--- src/rtl/data_mem_ctrl_pkg.sv ---
// Shared definitions for the 16-bit to 8-bit data-memory controller.
// Holds the state encoding, the data/byte widths and the byte-order helpers.
// Little-endian: the low byte lives at addr and the high byte at addr+1.
package data_mem_ctrl_pkg;

  localparam int DATA_W = 16;
  localparam int BYTE_W = 8;

  typedef enum logic [2:0] {
    IDLE     = 3'd0,
    LO_ISSUE = 3'd1,
    LO_WAIT  = 3'd2,
    HI_ISSUE = 3'd3,
    HI_WAIT  = 3'd4,
    RESP     = 3'd5
  } state_t;

  // Byte idx of a 16-bit word under the little-endian convention.
  function automatic logic [BYTE_W-1:0] le_byte(input logic [DATA_W-1:0] d,
                                                input logic              idx);
    return idx ? d[15:8] : d[7:0];
  endfunction

  // Rebuild a 16-bit word from its high and low bytes.
  function automatic logic [DATA_W-1:0] le_join(input logic [BYTE_W-1:0] hi,
                                                input logic [BYTE_W-1:0] lo);
    return {hi, lo};
  endfunction

endpackage

--- src/rtl/data_mem_ctrl_mem_wait_timer.sv ---
// Counts the SRAM read wait after each byte issue.
// Loaded on an issue cycle; o_done is high on the last wait cycle.
// No backpressure: it counts whenever the controller is in a wait state.
module mem_wait_timer #(
  parameter int WAIT_CYCLES = 1
) (
  input  logic clk,
  input  logic rst,
  input  logic i_load,
  input  logic i_dec,
  output logic o_done
);

  localparam logic [3:0] LOAD_VAL = 4'(WAIT_CYCLES);

  logic [3:0] r_cnt;

  // Reload on issue, count down while waiting, park at zero.
  always_ff @(posedge clk or posedge rst) begin
    if (rst) begin
      r_cnt <= 4'd0;
    end else if (i_load) begin
      r_cnt <= LOAD_VAL;
    end else if (i_dec && (r_cnt != 4'd0)) begin
      r_cnt <= r_cnt - 4'd1;
    end
  end

  assign o_done = (r_cnt == 4'd1);

endmodule

--- src/rtl/data_mem_ctrl.sv ---
// Splits each 16-bit load/store into two byte accesses on an 8-bit SRAM.
// Latency: write response 3 cycles after accept, read 3 + 2*WAIT_CYCLES.
// Ready only in IDLE/RESP; a request held during RESP is taken back-to-back.
module data_mem_ctrl
  import data_mem_ctrl_pkg::*;
#(
  parameter int WAIT_CYCLES = 1,
  parameter int ADDR_W      = 16
) (
  input  logic              clk,
  input  logic              rst,
  input  logic              i_req_valid,
  input  logic              i_req_write,
  input  logic [ADDR_W-1:0] i_req_addr,
  input  logic [DATA_W-1:0] i_req_wdata,
  output logic              o_req_ready,
  output logic              o_rsp_valid,
  output logic [DATA_W-1:0] o_rsp_rdata,
  output logic              o_mem_en,
  output logic              o_mem_we,
  output logic [ADDR_W-1:0] o_mem_addr,
  output logic [BYTE_W-1:0] o_mem_wdata,
  input  logic [BYTE_W-1:0] i_mem_rdata,
  output logic              o_busy
);

  if (WAIT_CYCLES < 1 || WAIT_CYCLES > 15) begin : g_bad_wait
    $error("data_mem_ctrl: WAIT_CYCLES must be within 1..15");
  end

  state_t              r_state, w_next;
  logic                r_req_ready, r_rsp_valid;
  logic [DATA_W-1:0]   r_rsp_rdata;
  logic                r_mem_en, r_mem_we;
  logic [ADDR_W-1:0]   r_mem_addr;
  logic [BYTE_W-1:0]   r_mem_wdata;
  logic                r_write;
  logic [ADDR_W-1:0]   r_addr;
  logic [DATA_W-1:0]   r_wdata;
  logic [BYTE_W-1:0]   r_rdata_lo;

  logic                w_accept, w_done;
  logic                w_write_sel;
  logic [ADDR_W-1:0]   w_addr_sel;
  logic [DATA_W-1:0]   w_wdata_sel;
  logic                w_mem_en, w_mem_we;
  logic [ADDR_W-1:0]   w_mem_addr;
  logic [BYTE_W-1:0]   w_mem_wdata;

  // Ready is only ever high in IDLE or RESP, so this is the whole accept rule.
  assign w_accept = i_req_valid & r_req_ready;

  // The low-byte issue directly follows acceptance, before the latches update.
  assign w_write_sel = w_accept ? i_req_write : r_write;
  assign w_addr_sel  = w_accept ? i_req_addr  : r_addr;
  assign w_wdata_sel = w_accept ? i_req_wdata : r_wdata;

  mem_wait_timer #(.WAIT_CYCLES(WAIT_CYCLES)) u_timer (
    .clk    (clk),
    .rst    (rst),
    .i_load ((r_state == LO_ISSUE) || (r_state == HI_ISSUE)),
    .i_dec  ((r_state == LO_WAIT)  || (r_state == HI_WAIT)),
    .o_done (w_done)
  );

  // Next state, plus the SRAM drive for the state being entered.
  always_comb begin
    w_next      = r_state;
    w_mem_en    = 1'b0;
    w_mem_we    = 1'b0;
    w_mem_addr  = '0;
    w_mem_wdata = '0;
    unique case (r_state)
      IDLE:     if (w_accept) w_next = LO_ISSUE;
      LO_ISSUE: w_next = r_write ? HI_ISSUE : LO_WAIT;
      LO_WAIT:  if (w_done) w_next = HI_ISSUE;
      HI_ISSUE: w_next = r_write ? RESP : HI_WAIT;
      HI_WAIT:  if (w_done) w_next = RESP;
      RESP:     w_next = w_accept ? LO_ISSUE : IDLE;
      default:  w_next = IDLE;
    endcase
    if (w_next == LO_ISSUE) begin
      w_mem_en    = 1'b1;
      w_mem_we    = w_write_sel;
      w_mem_addr  = w_addr_sel;
      w_mem_wdata = le_byte(w_wdata_sel, 1'b0);
    end else if (w_next == HI_ISSUE) begin
      w_mem_en    = 1'b1;
      w_mem_we    = r_write;
      w_mem_addr  = r_addr + ADDR_W'(1);
      w_mem_wdata = le_byte(r_wdata, 1'b1);
    end
  end

  // State, registered outputs, request latches and read-byte capture.
  always_ff @(posedge clk or posedge rst) begin
    if (rst) begin
      r_state     <= IDLE;
      r_req_ready <= 1'b0;
      r_rsp_valid <= 1'b0;
      r_rsp_rdata <= '0;
      r_mem_en    <= 1'b0;
      r_mem_we    <= 1'b0;
      r_mem_addr  <= '0;
      r_mem_wdata <= '0;
      r_write     <= 1'b0;
      r_addr      <= '0;
      r_wdata     <= '0;
      r_rdata_lo  <= '0;
    end else begin
      r_state     <= w_next;
      r_req_ready <= (w_next == IDLE) || (w_next == RESP);
      r_rsp_valid <= (w_next == RESP);
      r_mem_en    <= w_mem_en;
      r_mem_we    <= w_mem_we;
      r_mem_addr  <= w_mem_addr;
      r_mem_wdata <= w_mem_wdata;
      if (w_accept) begin
        r_write <= i_req_write;
        r_addr  <= i_req_addr;
        r_wdata <= i_req_wdata;
      end
      if ((r_state == LO_WAIT) && w_done) r_rdata_lo <= i_mem_rdata;
      if ((r_state == HI_WAIT) && w_done) r_rsp_rdata <= le_join(i_mem_rdata, r_rdata_lo);
    end
  end

  assign o_req_ready = r_req_ready;
  assign o_rsp_valid = r_rsp_valid;
  assign o_rsp_rdata = r_rsp_rdata;
  assign o_mem_en    = r_mem_en;
  assign o_mem_we    = r_mem_we;
  assign o_mem_addr  = r_mem_addr;
  assign o_mem_wdata = r_mem_wdata;
  assign o_busy      = (r_state != IDLE);

endmodule

--- config.mk ---
export PLATFORM = ihp-sg13g2
export DESIGN_NAME = data_mem_ctrl
export DESIGN_NICKNAME = d
export VERILOG_FILES = /design/src/rtl/data_mem_ctrl_pkg.sv /design/src/rtl/data_mem_ctrl_mem_wait_timer.sv /design/src/rtl/data_mem_ctrl.sv
export SDC_FILE = /design/constraint.sdc
export NUM_CORES = 1
export LEC_CHECK = 0
export ABC_AREA = 1
export CAP_MARGIN = 20
export CORE_ASPECT_RATIO = 1.4
export CORE_MARGIN = 20
export CORE_UTILIZATION = 40
export CTS_CLUSTER_SIZE = 5
export DETAILED_ROUTE_END_ITERATION = 6
export DONT_BUFFER_PORTS = 1
export HOLD_SLACK_MARGIN = 0.08
export SYNTH_ARGS = -nofsm -noshare
export SYNTH_HDL_FRONTEND = slang
export SYNTH_SLANG_ARGS = --single-unit
--- constraint.sdc ---
create_clock -name clk -period 2.58 [get_ports clk]
set_input_delay 0.258 -clock clk [delete_from_list [all_inputs] [get_ports clk]]
set_output_delay 0.258 -clock clk [all_outputs]
set_load 0.02 [all_outputs]
==> results by group, run 1 <==
Synth
  – Most common library cells after synthesis: dfrbpq_1 (92), nand2_1 (69), inv_1 (46)
  – Mapped Area: 6910 um^2
  – Syn avg cell area: ~19 um^2
  – Synth cell types: 21
  – Post-Syn Nets: approximately 420
  – Yosys reg bits: 92
  – Cells after synthesis: 371
  – Main synth FF type: dfrbpq_1
  – Yosys Warn Count: 1
  – Yosys top cell by area: dfrbpq_1
  – Most frequent cell after synthesis: dfrbpq_1
  – Area share of the largest cell type after synthesis: 65.2%
  – Synth area leaders: dfrbpq_1 (65%), nand2_1 (7.2%), o21ai_1 (4.6%)
  – Sequential cell area fraction in the yosys report: 65.2%

Power
  – Final total power: 5.46 mW
  – Pwr dens: 676 nW/um^2
  – Lkg Pwr: 601 nW
  – Max rail drop VDD: 9.89 mV

Timing
  – Final period util: between 60% and 70%
  – Max Fclk: 612 MHz
  – Max Slew Vio Count: 0
  – Total Neg Setup Slack: 0 ns
  – Final hold vios: 0
  – Worst slew pin tran: 0.262 ns
  – RSZ-0062 raised after global routing: no
  – Post-layout min period: 1.63 ns
  – Relative slew slack: about nine tenths
  – Setup Skew: 0.00341 ns
  – # setup viols final: 0
  – Max-fanout violation count: 1
  – Final setup margin: around 0.95 ns

Setup path
  – FF-to-FF End: o_mem_addr[15]
  – Setup CP Type: reg -> reg
  – Worst R2R Path Depth: 10
  – CP startpoint kind: register
  – Critical Path RT: between 2 and 3 ns
  – CP endpoint kind: register
  – Reg2Reg Setup Slack: 0.95 ns
  – Crit-path max FO: 4
  – CP arrival: 1.81 ns
  – Critical R2R Launch: r_addr[0]

GRT
  – Initial antenna violation count: 0
  – Vias in the first global route: ~2700
  – Largest net degree at the start of global routing: 17
  – GRT Residual Overflow: 0
  – First-pass GRT wire length: 18500 um
  – Tot GR Track Use: between 5 and 6%

Min path
  – Hold EP: r_rdata_lo[1]
  – Hold Crit Start: i_mem_rdata[1]
  – HP Class: in -> reg
  – Hold Path Cell Cnt: 2

Layout
  – Area delta synth->final: 16.9%
  – Antenna Cells: 0
  – Fin util: 48.2%
  – Nets@finish: between 400 and 500
  – Share of cells above drive strength 1: under 10%
  – Final Instance Area: 8080 um^2
  – Fillers: 924

Outcome
  – Violations in the final reports: fanout limit
  – Status: finished, violations left

Floorplan
  – Cell Rows: 40
  – Die Ht: between 150 and 200 um
  – Initial Utilization: 41.2%
  – Die W: 151 um
  – Number of well taps: 0
  – DIE AREA: roughly 30000 um^2
  – Core ar.: 16800 um^2
  – # IOs: 89

CTS
  – CTS tree: done
  – Sink Count: 92
  – Clock latency on the worst-skew pair: ~0.29 ns
  – CTS clock-pin slew for the worst setup and hold paths: 0.03 ns
  – Root buf cell: buf_8
  – H-tree depth: 4
  – Resized Gates After CTS: 0
  – CTS buffer count: 17
  – Clock tree buffer depth: 2

Drt
  – Vias per cell: 5.96
  – Wirelength per Cell: 28.1 um
  – Post-route ant nets: 0
  – Drt pass-1 iters: 4
  – Vias: ~2600
  – DRC: 0
  – Drt total wl: 12000 um
  – 1st-iter DRT viols: between 100 and 150

Placement
  – I/O Buffers: 0
  – Routability-driven placement congestion ratio: 0.532
  – Placed Area: 7060 um^2
  – Hpwl dp: 9460 um
  – Dpl ws: 0.945 ns

Flow run
  – # Max-Cap Violations: 0
-- through the flow --
step | hold WS [ns] | std cells
6_report | 0.0939 | 428
5_1_grt | 0.0835 | 428
4_1_cts | 0.0801 | 426
3_5_place_dp | 0.280 | 392
3_3_place_gp | 0.277 | 392
2_1_floorplan | 0.260 | 371
-- worst max-delay path, stage by stage, from the launching register on --
cell and delay (ns):
dfrbpq_1 0.22, nand2_2 0.10, nor3_2 0.12, nand4_1 0.26
nor3_2 0.19, nand4_1 0.25, nor3_2 0.16, nand2_2 0.08
nand2_1 0.04, nand3_1 0.07, nand2_1 0.04
-- report_power, final --
| part | switching, mW | internal [mW] |
|---|---|---|
| Clock | 0.415 | 0.931 |
| Sequential | 0.409 | 2.84 |
| Combinational | 0.510 | 0.349 |
-- registers in the layout, indices dropped and copies added (netlist names) --
register       flops
o_mem_addr        16
o_rsp_rdata       16
r_addr            16
r_wdata           16
o_mem_wdata        8
r_rdata_lo         8
u_timer.r_cnt      4
r_state            3
o_mem_en           1
o_mem_we           1
o_req_ready        1
o_rsp_valid        1
r_write            1
-- how the worst max path moves through the flow --
stage               startpoint             end  slack (ns)  cells after the start
CTS                  r_addr[0]  o_mem_addr[14]        0.92                     10
global route         r_addr[0]  o_mem_addr[14]        0.73                     10
finish               r_addr[0]  o_mem_addr[15]        0.95                     10
detailed placement   r_addr[0]  o_mem_addr[15]        0.95                     10
global placement     r_addr[0]  o_mem_addr[15]         1.0                     10
floorplan                  rst   o_mem_addr[0]        0.53                      1
-- layout make-up --
class                   count  area (um^2)  area share [%]
clock buffers              17          749            9.28
clock inverters             4         21.8           0.270
repair buffers             49          492            6.09
inverters                  48          269            3.32
flip-flops and latches     92         4510            55.8
multi-input cells         218         2040            25.2
-- cell usage in the layout (no fill, tap or decap) --
cell and instances:
nand2_1 69, buf_8 1, o21ai_1 35, nand2_2 3, inv_2 1, nor2_1 30, buf_1 34, nand3_1 13
nand3b_1 1, a22oi_1 1, nand4_1 6, buf_16 16, a21o_1 3, dfrbpq_1 92, dlygate4sd3_1 15, a21oi_1 28
inv_1 50, xnor2_1 6, mux2_1 17, inv_4 1, nor3_2 3, nor2b_1 1, nor3_1 2
-- layer usage --
layer	GRT usage, %	wire [um]	part of all wire (%)
Metal5	0	0	0
Metal4	0	131	1.1
Metal3	9.12	5420	45
Metal2	14.4	6460	54
-- logic make-up (layout without fill, tap and decap cells) --
family | count (synthesis) | count (layout) | synth area share [%]
muxes | 17 | 17 | 4.46
xor gates and xnor gates | 6 | 6 | 1.26
buffers and inverters | 61 | 118 | 5.28
AOI/OAI and AO/OA | 67 | 67 | 8.98
and+or+nand+nor | 128 | 128 | 14.8
DFF | 92 | 92 | 65.2
-- repair_timing --
item                      in CTS  in global routing
setup buffers                  0                  0
hold endpoints to repair      15                  3
hold buffers                  13                  2
Note: power is estimated with default switching activity, not from simulation.
==> inputs of run 2 (changes only) <==
Clock period 2.58 ns to 1.4 ns, I/O delays scaled along.
==> run 2 against run 1 <==
  * The run still ends with fanout limit unresolved
  * First-iteration DRC count is 45% lower
  * Setup slack worse by 0.86 ns
  * Via count up 6.5%
  * Die area is the same
  * Sequential cell count stayed put
  * Non-clock buffer count grew 43
  * Clock power rose by 84%
  * Clock-buffer cell count is the same
  * Largest power group unchanged
  * Sequential share of layout area down 3.8 points
==> results by group, run 2 (same netlist as run 1, synthesis figures left out) <==
Outcome
  – Status: finished, violations left
  – Violations in the final reports: fanout limit

Flow run
  – # Max-Cap Violations: 0

Drt
  – Drt pass-1 iters: 4
  – Drt total wl: 12200 um
  – Vias per cell: 5.77
  – Vias: 2717
  – 1st-iter DRT viols: 80
  – Wirelength per Cell: 25.8 um
  – Post-route ant nets: 0
  – DRC: 0

Layout
  – Final Instance Area: 8670 um^2
  – Non-filler cells, final: 471
  – Nets@finish: 513
  – Area delta synth->final: 25.5%
  – Share of cells above drive strength 1: between 7 and 8%
  – Most frequent cells in the layout: dfrbpq_1 (90), nand2_1 (68), inv_1 (49)
  – Fillers: 887
  – Antenna Cells: 0
  – Most common cell after layout, fill and taps aside: dfrbpq_1

Min path
  – Hold Path Cell Cnt: 4
  – Hold Crit Start: i_req_valid
  – HP Class: in -> reg
  – Hold EP: o_mem_we

Setup path
  – Critical R2R Launch: r_addr[1]
  – FF-to-FF End: o_mem_addr[15]
  – Top delay family on crit path: simple AND/OR/NAND/NOR gates
  – CP Buf/Inv Count: 1
  – Cells along the critical path: nand2_2 -> nor3_2 -> nand4_1 -> nor3_2 -> nand4_1 -> buf_2 -> nor3_2 -> nand2_2 -> nand2_2 -> nand3_1 -> nand2_1
  – Critical Path RT: approximately 1.6 ns
  – Crit-path max FO: 4
  – CP endpoint kind: register
  – CP max stage cell: dfrbpq_2
  – Worst R2R Path Depth: 11
  – Setup CP Type: reg -> reg
  – CP arrival: 1.49 ns
  – Reg2Reg Setup Slack: between 0.08 and 0.09 ns
  – Worst path max stage delay: 0.19 ns
  – CP startpoint kind: register

Timing
  – # setup viols final: 0
  – Total Neg Setup Slack: 0 ns
  – WHS: 0.122 ns
  – Final hold vios: 0
  – Relative slew slack: between 90% and 100%
  – Setup Skew: 0.00426 ns
  – Post-layout min period: between 1 and 1.5 ns
  – RSZ-0062 raised after global routing: yes
  – Max-fanout violation count: 1
  – Final setup margin: between 0.08 and 0.09 ns
  – Max Slew Vio Count: 0
  – Final period util: 94.1%
  – Max Fclk: 759 MHz
  – Worst slew pin tran: between 0.2 and 0.25 ns

Floorplan
  – Number of well taps: 0
  – Cell Rows: 40
  – Initial Utilization: 41.2%
  – # IOs: between 80 and 90
  – DIE AREA: 29500 um^2
  – Die Ht: 196 um
  – Core ar.: approximately 17000 um^2
  – Die W: 151 um

Placement
  – Routability-driven placement congestion ratio: 0.524
  – Hpwl dp: roughly 9400 um
  – Placed Area: 7150 um^2
  – Inst Count DP: roughly 400
  – Dpl ws: -0.0860 ns
  – I/O Buffers: 0

GRT
  – Vias in the first global route: 2810
  – Tot GR Track Use: under 10%
  – Initial antenna violation count: 0
  – First-pass GRT wire length: 19100 um
  – Largest net degree at the start of global routing: 17
  – GRT Residual Overflow: 0

Power
  – Max rail drop VDD: around 15 mV
  – Pwr dens: 1170 nW/um^2
  – Lkg Pwr: 576 nW

CTS
  – Clock latency on the worst-skew pair: a little under 0.3 ns
  – Sink Count: just over 90
  – Root buf cell: buf_8
  – CTS clock-pin slew for the worst setup and hold paths: about 0.03 ns
  – H-tree depth: 4
  – CTS tree: done
  – CTS buffer count: 17
  – Clock tree buffer depth: 2
==> run 2: worst min-delay path, cell delays in order <==
cell and delay [ns]:
nand4_1 0.05, inv_1 0.09, nand2_1 0.05, o21ai_1 0.04
==> run 2: what timing repair did <==
action,CTS,global route
pin swaps,6,4
setup endpoints to repair,3,10
endpoints found under the hold margin,70,0
cloned,0,0
gates resized for setup,3,1
setup buffers,6,1
hold buffers,42,0
==> run 2: cell type report <==
cell class              count  area [um^2]  share of cell area (%)
clock inverters             4         21.8                   0.251
inverters                  48          270                    3.12
flip-flops and latches     92         4510                    52.0
multi-input cells         218         2040                    23.6
repair buffers             92         1080                    12.4
clock buffers              17          749                    8.64
==> run 2: worst max-delay path by stage <==
stage / startpoint / endpoint / slack, ns / cells after the start
5_1_grt: r_addr[2] / o_mem_addr[14] / -0.08 / 11
6_report: r_addr[1] / o_mem_addr[15] / 0.08 / 11
2_1_floorplan: r_addr[0] / o_mem_addr[15] / 0.03 / 10
3_3_place_gp: r_addr[1] / o_mem_addr[15] / -0.03 / 10
3_5_place_dp: r_addr[1] / o_mem_addr[14] / -0.09 / 10
4_1_cts: r_addr[1] / o_mem_addr[14] / -0.006 / 11
==> run 2: power by group <==
| part | switching (mW) | internal (mW) |
|---|---|---|
| clock | 0.768 | 1.72 |
| sequential | 0.742 | 5.25 |
| combinational | 0.962 | 0.748 |
==> run 2: per-layer routing <==
| metal | GRT usage (%) | wire length, um | vias up |
|---|---|---|---|
| Metal4 | 0 | 53 | 4 |
| Metal5 | 0 | 13 | - |
| Metal1 | - | - | 1482 |
| Metal2 | 14.7 | 6740 | 1207 |
| Metal3 | 9.18 | 5360 | 24 |
==> run 2: through the flow <==
step | power [mW] | util (%)
3_5_place_dp | 7.66 | 42.7
6_report | 10.2 | 51.7
3_3_place_gp | 7.60 | 42.7
5_1_grt | 10.7 | 51.7
2_1_floorplan | 7.08 | -
4_1_cts | 10.3 | 51.7
